==> config.mk <==
export PLATFORM = ihp-sg13g2
export DESIGN_NAME = ant_noc_router
export DESIGN_NICKNAME = d
export VERILOG_FILES = /design/src/rtl/ant_noc_router.sv
export SDC_FILE = /design/constraint.sdc
export NUM_CORES = 1
export LEC_CHECK = 0
export ABC_AREA = 1
export ABC_CLOCK_PERIOD_IN_PS = 2200
export BUFFER_PORTS_ARGS = -buffer_cell sg13g2_buf_2
export CORE_AREA = 18 18 217 220
export DETAILED_ROUTE_END_ITERATION = 8
export DIE_AREA = 0 0 235 238
export SYNTH_ARGS = -nofsm -noshare
export SYNTH_HDL_FRONTEND = slang
export SYNTH_SLANG_ARGS = --single-unit
==> constraint.sdc <==
create_clock -name clk -period 2.2 [get_ports clk]
set_clock_uncertainty 0.05 [all_clocks]
set_input_delay 0.11 -clock clk [delete_from_list [all_inputs] [get_ports clk]]
set_output_delay 0.11 -clock clk [all_outputs]
set_load 0.005 [all_outputs]
==> src/rtl/ant_noc_router.sv <==
// rtl/ant_noc_router.sv - remote-page request router and iteration barrier for NUM_ANTS pagerank ants
// One query in flight; pending requests per ant are served round-robin.
module ant_noc_router #(
  parameter int NUM_ANTS  = 4,
  parameter int N         = 16,
  parameter int WIDTH     = 16,
  parameter int REPLY_LAT = 1
) (
  input  logic                          clk,
  input  logic                          reset_n,
  input  logic [NUM_ANTS-1:0]           req_valid,
  input  logic [6*NUM_ANTS-1:0]         req_page,
  output logic [6*NUM_ANTS-1:0]         query,
  output logic [NUM_ANTS-1:0]           query_valid,
  input  logic [WIDTH*NUM_ANTS-1:0]     reply,
  output logic [(WIDTH+6)*NUM_ANTS-1:0] response,
  output logic [NUM_ANTS-1:0]           resp_valid,
  input  logic [NUM_ANTS-1:0]           syc_out,
  output logic                          syc_in,
  output logic                          req_overflow
);

  localparam int AW = 2;

  typedef enum logic [1:0] {IDLE, QUERY, RESP} state_e;

  state_e                          state_q, state_d;
  logic [NUM_ANTS-1:0]             pend_q, pend_d;
  logic [NUM_ANTS-1:0][5:0]        page_q, page_d, query_q, query_d, req_page_a;
  logic [NUM_ANTS-1:0][WIDTH-1:0]  reply_a;
  logic [NUM_ANTS-1:0][WIDTH+5:0]  resp_q, resp_d;
  logic [AW-1:0]                   rr_q, rr_d, gnt_q, gnt_d, own_q, own_d, cnt_q, cnt_d;
  logic [AW-1:0]                   idx, cand;
  logic [NUM_ANTS-1:0]             qv_q, qv_d, rv_q, rv_d;
  logic                            syc_q, syc_d, ovf_q, ovf_d;
  logic                            found;
  logic [5:0]                      gpage;

  assign req_page_a   = req_page;
  assign reply_a      = reply;
  assign query        = query_q;
  assign query_valid  = qv_q;
  assign response     = resp_q;
  assign resp_valid   = rv_q;
  assign syc_in       = syc_q;
  assign req_overflow = ovf_q;

  always_comb begin
    state_d = state_q;
    pend_d  = pend_q;
    page_d  = page_q;
    query_d = query_q;
    resp_d  = resp_q;
    rr_d    = rr_q;
    gnt_d   = gnt_q;
    own_d   = own_q;
    cnt_d   = cnt_q;
    qv_d    = qv_q;
    rv_d    = rv_q;
    ovf_d   = ovf_q;
    found   = 1'b0;
    idx     = rr_q;
    cand    = '0;
    gpage   = '0;

    // Capture runs in every state; a strobe while still pending is dropped and flagged.
    for (int i = 0; i < NUM_ANTS; i++) begin
      if (req_valid[i]) begin
        if (pend_q[i]) begin
          ovf_d = 1'b1;
        end else begin
          pend_d[i] = 1'b1;
          page_d[i] = req_page_a[i];
        end
      end
    end

    syc_d = (&syc_out) && (state_q == IDLE) && !(|pend_q);

    case (state_q)
      IDLE: begin
        for (int k = 1; k <= NUM_ANTS; k++) begin
          cand = rr_q + AW'(k);
          if (!found && pend_q[cand]) begin
            found = 1'b1;
            idx   = cand;
          end
        end
        if (found) begin
          gpage          = page_q[idx];
          own_d          = AW'(gpage / 6'(N));
          query_d[own_d] = gpage;
          qv_d           = '0;
          qv_d[own_d]    = 1'b1;
          cnt_d          = AW'(REPLY_LAT - 1);
          rr_d           = idx;
          gnt_d          = idx;
          state_d        = QUERY;
        end
      end
      QUERY: begin
        if (cnt_q != '0) begin
          cnt_d = cnt_q - 1'b1;
        end else begin
          resp_d[gnt_q] = {reply_a[own_q], page_q[gnt_q]};
          rv_d[gnt_q]   = 1'b1;
          qv_d          = '0;
          pend_d[gnt_q] = 1'b0;
          state_d       = RESP;
        end
      end
      RESP: begin
        rv_d    = '0;
        state_d = IDLE;
      end
      default: state_d = IDLE;
    endcase
  end

  always_ff @(posedge clk or negedge reset_n) begin
    if (!reset_n) begin
      state_q <= IDLE;
      pend_q  <= '0;
      page_q  <= '0;
      query_q <= '0;
      resp_q  <= '0;
      rr_q    <= AW'(NUM_ANTS - 1);
      gnt_q   <= '0;
      own_q   <= '0;
      cnt_q   <= '0;
      qv_q    <= '0;
      rv_q    <= '0;
      syc_q   <= 1'b0;
      ovf_q   <= 1'b0;
    end else begin
      state_q <= state_d;
      pend_q  <= pend_d;
      page_q  <= page_d;
      query_q <= query_d;
      resp_q  <= resp_d;
      rr_q    <= rr_d;
      gnt_q   <= gnt_d;
      own_q   <= own_d;
      cnt_q   <= cnt_d;
      qv_q    <= qv_d;
      rv_q    <= rv_d;
      syc_q   <= syc_d;
      ovf_q   <= ovf_d;
    end
  end

endmodule

==> impl_metrics.ini, run 1 <==
[route]
wl_metal4_um = 526
wl_metal2_um = 16700
vias = 6657
wl_per_cell_um = 28.2
metal3_length_um = 15700
wl_um = 33000
vias_per_cell = 5.69
dr.pass1.iters = 4
drt_first_iter_violations = 285
drc = 0
ant_nets = 0

[cts]
cts-root-buf = buf_8
cts.sink_count = 160
cts_htree_levels = 5
postCtsSetupRepairBufs = 0
clkSlewWorstSetupHoldPaths_ns = 0.03
cts_buffer_depth = 3
cts_tree = done
cts_made_buffers = 49
clk_latency_ns = 0.37

[placed_design]
dp_hpwl_um = 26000
dp_slack_ns = 0.256
numPortBuffers = 219
placed_area_sq_um = 15500
gp_congestion = 0.494

[layout]
fin_area_sq_um = 17600
multi_input_area_sq_um = 4550
layout-drive-gt1-share_pct = 24.9
fillers = 2423
diodes = 0
fin_util_pct = 44.2
nNetsFinal = 1270
regArea_sq_um = 7840
synthToLayoutAreaGrowth_pct = 32.3

[timing]
setup_violations = 0
final_max_slew_viol_count = 0
fmaxAchievable_mhz = 509
hold_viol = 0
tns_ns = 0
post-route-min-period_ns = 1.96
post-route-period-util_pct = 89.3
grt_setup_unrepaired = false
tightest_slew_ns = 0.449
timing.hold.ws_ns = 0.0236
drv_fanout = 1
slew_headroom_pct = 82.1
timing.final.ws_setup_ns = 0.236

[critical_path]
path_max_fanout = 8
cp_cell_sequence = buf_1 > nand2_1 > nand2_1 > nand2_2 > nand2_2 > nor3_1 > nor2_1 > nor2_2 > buf_1 > nand3_1 > nand2_1 > nand3_1 > nand2_1 > nand2_1
crit_slowest_cell = nand3_1
path_delay_family = simple AND/OR/NAND/NOR gates
startpoint_type = flop
worstSetupPathType = flop to flop
max_stage_delay_ns = 0.27
cpMostUsedCell = nand2_1
cp.arrival_ns = 2.16
critPathBufInv = 2
crit_required_ns = 2.40
worstSetupEndpointType = flop

[grt]
antenna_found_initial = 0
track_usage_pct = 7.61
grt_first_pass_wirelength_um = 49200
grt_overflow = 0
grt_pass1_vias = 6865
grt_max_degree = 17

[logic_synthesis]
synth_comb_area_leader = simple AND/OR/NAND/NOR gates
yosysSeqAreaShare_pct = 59.0
yosysTopAreaCell = dfrbpq_1
synth_seq_cells = 160
synth_compound_area_share_pct = 14.9
synth_common_cells = dfrbpq_1, a21oi_1, nor2_1
synth_top_area_share_pct = 59.0
ys.flop_type = dfrbpq_1
synthXorXnorAreaFrac_pct = 0.218
synth_nets = 924
netlist_area_sq_um = 13300
synthTopCellsByArea = dfrbpq_1, a21oi_1, nor2_1, nand2_1, inv_1
synth_cells = 826
synth.most_common_cell = dfrbpq_1
avgSynthCellArea_sq_um = 16.1
synthMuxAreaShare_pct = 0.409
synth_simple_gate_area_share_pct = 18.7
yosysWarningCount = 1
ys_types = 29

[outcome]
violations = fanout limit
outcome = finished with violations

[die]
die_h_um = 238
core_area_sq_um = 39800
die_w_um = 235
fp-row-count = 53
taps = 0
start_util_pct = 33.4
die-area_sq_um = 55900
io_pins = 220

[run]
drv_cap = 0

[power_and_ir_drop]
power.density_nw_per_um2 = 813
p_leak_nw = 1510
irDropWorstVdd_mv = 11.1

[hold_path]
hold_class = input pin to flop
==> cells by family after synthesis <==
kind of cell	Yosys count
AND/OR/NAND/NOR	318
AO/OA/AOI/OAI	213
flip-flops	160
buffers and inverters	130
multiplexers	3
XOR/XNOR	2
==> routing by layer <==
layer	vias to the layer above	GRT usage [%]	share of wire, %
Metal1	3515	-	-
Metal2	3045	17.9	51
Metal3	97	12.9	48
Metal4	0	0	1.6
Metal5	-	0	0
==> path summary, 6_finish.rpt <==
check                                startpoint                        to  slack, ns  cells past startpoint
setup / recovery            rr_q[0]$_DFFE_PN1P_     query[18]$_DFFE_PN0P_       0.24                     14
hold / removal                        reply[40]  response[80]$_DFFE_PN0P_       0.02                      5
setup reg to reg            rr_q[0]$_DFFE_PN1P_     query[18]$_DFFE_PN0P_       0.24                     14
hold reg to reg            query[4]$_DFFE_PN0P_      query[4]$_DFFE_PN0P_       0.22                      1
max in group asynchronous               reset_n  response[56]$_DFFE_PN0P_       1.07                      5
min in group asynchronous               reset_n      query[4]$_DFFE_PN0P_       0.32                      2
==> worst min-delay path: stages <==
cell and delay [ns]:
buf_2 0.06, inv_1 0.03, o21ai_1 0.05, nand2_1 0.09, a21oi_1 0.07
==> per-stage QoR <==
stage | power [mW] | instances
after CTS | 14.4 | 1170
final | 14.3 | 1170
after floorplan | 9.29 | 826
after detailed placement | 11.1 | 1085
after global placement | 11.0 | 1085
after global routing | 15.2 | 1170
==> state kept, by name (all words and copies together) (netlist names) <==
name / flops
cnt_q: 2
rr_q: 2
response: 88
query_valid: 4
gnt_q: 2
state_q: 2
pend_q: 4
own_q: 2
req_overflow: 1
resp_valid: 4
query: 24
page_q: 24
syc_in: 1
==> layout make-up <==
cell class                      count  share of cell area [%]
Multi-Input combinational cell    536                    25.9
Inverter                           86                    2.72
Timing Repair Buffer              339                    18.3
Clock buffer                       49                    8.55
Sequential cell                   160                    44.6
==> cell usage in the layout (no fill, tap or decap), drive strengths merged <==
cell,Yosys,final
buf,44,352
dfrbpq,160,160
a21oi,152,152
nor2,137,137
nand2,114,114
inv,86,86
o21ai,45,45
nand3,45,45
dlygate4sd3,0,36
a22oi,11,11
nand2b,8,8
and2,6,6
a21o,4,4
nor3,3,3
mux2,3,3
nor2b,3,3
nand4,1,1
xor2,1,1
xnor2,1,1
nor4,1,1
a221oi,1,1
==> where the power goes <==
group	total (mW)	switching, mW	internal [mW]
sequential	6.23	0.509	5.72
combinational	4.93	3.10	1.83
clock	3.13	0.975	2.15
==> what timing repair did <==
action	4_1_cts	5_1_grt
endpoints found under the hold margin	35	0
gates resized for setup	0	0
hold buffers	36	0
(Power assumes the default switching activity.)
==> run 2, diff against run 1 <==
Settings changed: CELL_PAD_IN_SITES_DETAIL_PLACEMENT from default to 0, CELL_PAD_IN_SITES_GLOBAL_PLACEMENT from default to 1, PLACE_DENSITY_LB_ADDON from default to 0.1.
==> run 2 against run 1 <==
The flow still finishes with violations (fanout limit). Global-route usage up 0.63 points. Worst hold slack worse by 0.0074 ns. Final cell count up 0.68%. Maximum frequency up 2.3%. Sequential power up 0.6%. Setup slack better by 0.044 ns. Via count down 0.21%. First-iteration DRC count up 22%. Combinational power up 1%. Wire length up 6.6%. Critical path type unchanged. Largest power group unchanged.
==> impl_metrics.ini, run 2 (synthesis results as in run 1) <==
[timing]
slew_headroom_pct = 80.3
hold_viol = 0
post-route-min-period_ns = 1.92
final_max_slew_viol_count = 0
tightest_slew_ns = 0.495
tns_ns = 0
setup_violations = 0
grt_setup_unrepaired = false
timing.final.ws_setup_ns = 0.279
timing.hold.ws_ns = 0.0162
fmaxAchievable_mhz = 521
drv_fanout = 1
post-route-period-util_pct = 87.3

[route]
dr.pass1.iters = 4
wl_um = 35100
ant_nets = 0
vias = 6643
metal3_length_um = 17200
vias_per_cell = 5.64
wl_metal4_um = 556
wl_per_cell_um = 29.8
drt_first_iter_violations = 348
wl_metal2_um = 17400
drc = 0

[die]
start_util_pct = 33.4
core_area_sq_um = 39800
fp-row-count = 53
die_w_um = 235
die-area_sq_um = 55900
io_pins = 220
die_h_um = 238
taps = 0

[power_and_ir_drop]
power.density_nw_per_um2 = 816
p_total_mw = 14.4
p_leak_nw = 1490
irDropWorstVdd_mv = 17.4

[critical_path]
critPathBufInv = 3
path_max_fanout = 7
cp_cell_sequence = buf_1 > nor2_1 > nor2_1 > nand2_1 > nand2_1 > o21ai_1 > nand2_2 > nand2_2 > buf_1 > nand2_1 > nand3_1 > nand2_1 > nand3_1 > buf_1 > nand2_1 > nand2_1
crit_required_ns = 2.40
cp.arrival_ns = 2.12
worstSetupEndpointType = flop
crit_slowest_cell = dfrbpq_1
max_stage_delay_ns = 0.20
cpMostUsedCell = nand2_1
path_delay_family = simple AND/OR/NAND/NOR gates
startpoint_type = flop
worstSetupPathType = flop to flop

[layout]
stdcell_count = 1178
synthToLayoutAreaGrowth_pct = 32.6
layout-drive-gt1-share_pct = 24.9
fin_area_sq_um = 17600
layout_commonest_cell = buf_2
largest_reg_flops = 88
diodes = 0
nNetsFinal = 1278
fin_util_pct = 44.3
final_cell_mix = buf_2, dfrbpq_1, a21oi_1

[cts]
cts_tree = done
cts_buffer_depth = 3
cts_made_buffers = 49
clkSlewWorstSetupHoldPaths_ns = 0.03
clk_latency_ns = 0.37
cts_htree_levels = 5
cts-root-buf = buf_8
cts.sink_count = 160
postCtsSetupRepairBufs = 0

[grt]
track_usage_pct = 8.24
grt_first_pass_wirelength_um = 52200
grt_overflow = 0
grt_pass1_vias = 7099
grt_max_degree = 17
antenna_found_initial = 0

[placed_design]
dp_hpwl_um = 28200
dp_slack_ns = 0.316
placed_area_sq_um = 15600
gp_congestion = 0.510
placed_cells = 1094
numPortBuffers = 219

[run]
drv_cap = 0

[outcome]
outcome = finished with violations
violations = fanout limit

[hold_path]
hold_class = input pin to flop
run 2: cell types whose count changed in the layout (fill, tap and decap cells not counted):
cell           previous run  this run
buf_1                    81        88
dlygate4sd3_1            36        35
buf_2                   220       222
buf_8                    35        34
buf_4                     0         1
run 2: report_power, final:
group	internal (mW)	switching, mW
Clock	2.15	0.969
Sequential	5.72	0.552
Combinational	1.84	3.14
run 2: worst paths after layout:
| kind | from | endpoint | slack, ns | cells after the start |
|---|---|---|---|---|
| worst max-delay path | rr_q[0]$_DFFE_PN1P_ | query[19]$_DFFE_PN0P_ | 0.28 | 16 |
| worst min-delay path | reply[8] | response[58]$_DFFE_PN0P_ | 0.02 | 5 |
| worst max register to register | rr_q[0]$_DFFE_PN1P_ | query[19]$_DFFE_PN0P_ | 0.28 | 16 |
| worst min register to register | cnt_q[1]$_DFFE_PN0P_ | cnt_q[1]$_DFFE_PN0P_ | 0.22 | 2 |
| max in group asynchronous | reset_n | page_q[3]$_DFFE_PN0P_ | 1.50 | 4 |
| min in group asynchronous | reset_n | response[24]$_DFFE_PN0P_ | 0.13 | 2 |
run 2: final cells by class:
| class | instances | area [sq um] |
|---|---|---|
| fill | 2500 | 22200 |
| sequential | 160 | 7840 |
| multi-input combinational | 536 | 4550 |
| timing repair buffer | 347 | 3260 |
| clock buffer | 49 | 1500 |
| inverter | 86 | 479 |
run 2: per-layer routing:
metal   GRT usage [%]  part of all wire (%)
Metal2           18.9                    50
Metal3           14.4                    49
Metal4              0                   1.6
Metal5              0                     0
run 2: worst min-delay path: cells and delay by family:
kind            cells  cell delay, ns
simple gates        1            0.08
buf+inv             2            0.09
compound gates      2            0.12
run 2: repair_timing:
action | CTS | global route
endpoints found under the setup margin | 0 | 0
resized for setup | 0 | 0
hold buffers | 35 | 0
hold endpoints to repair | 30 | 0
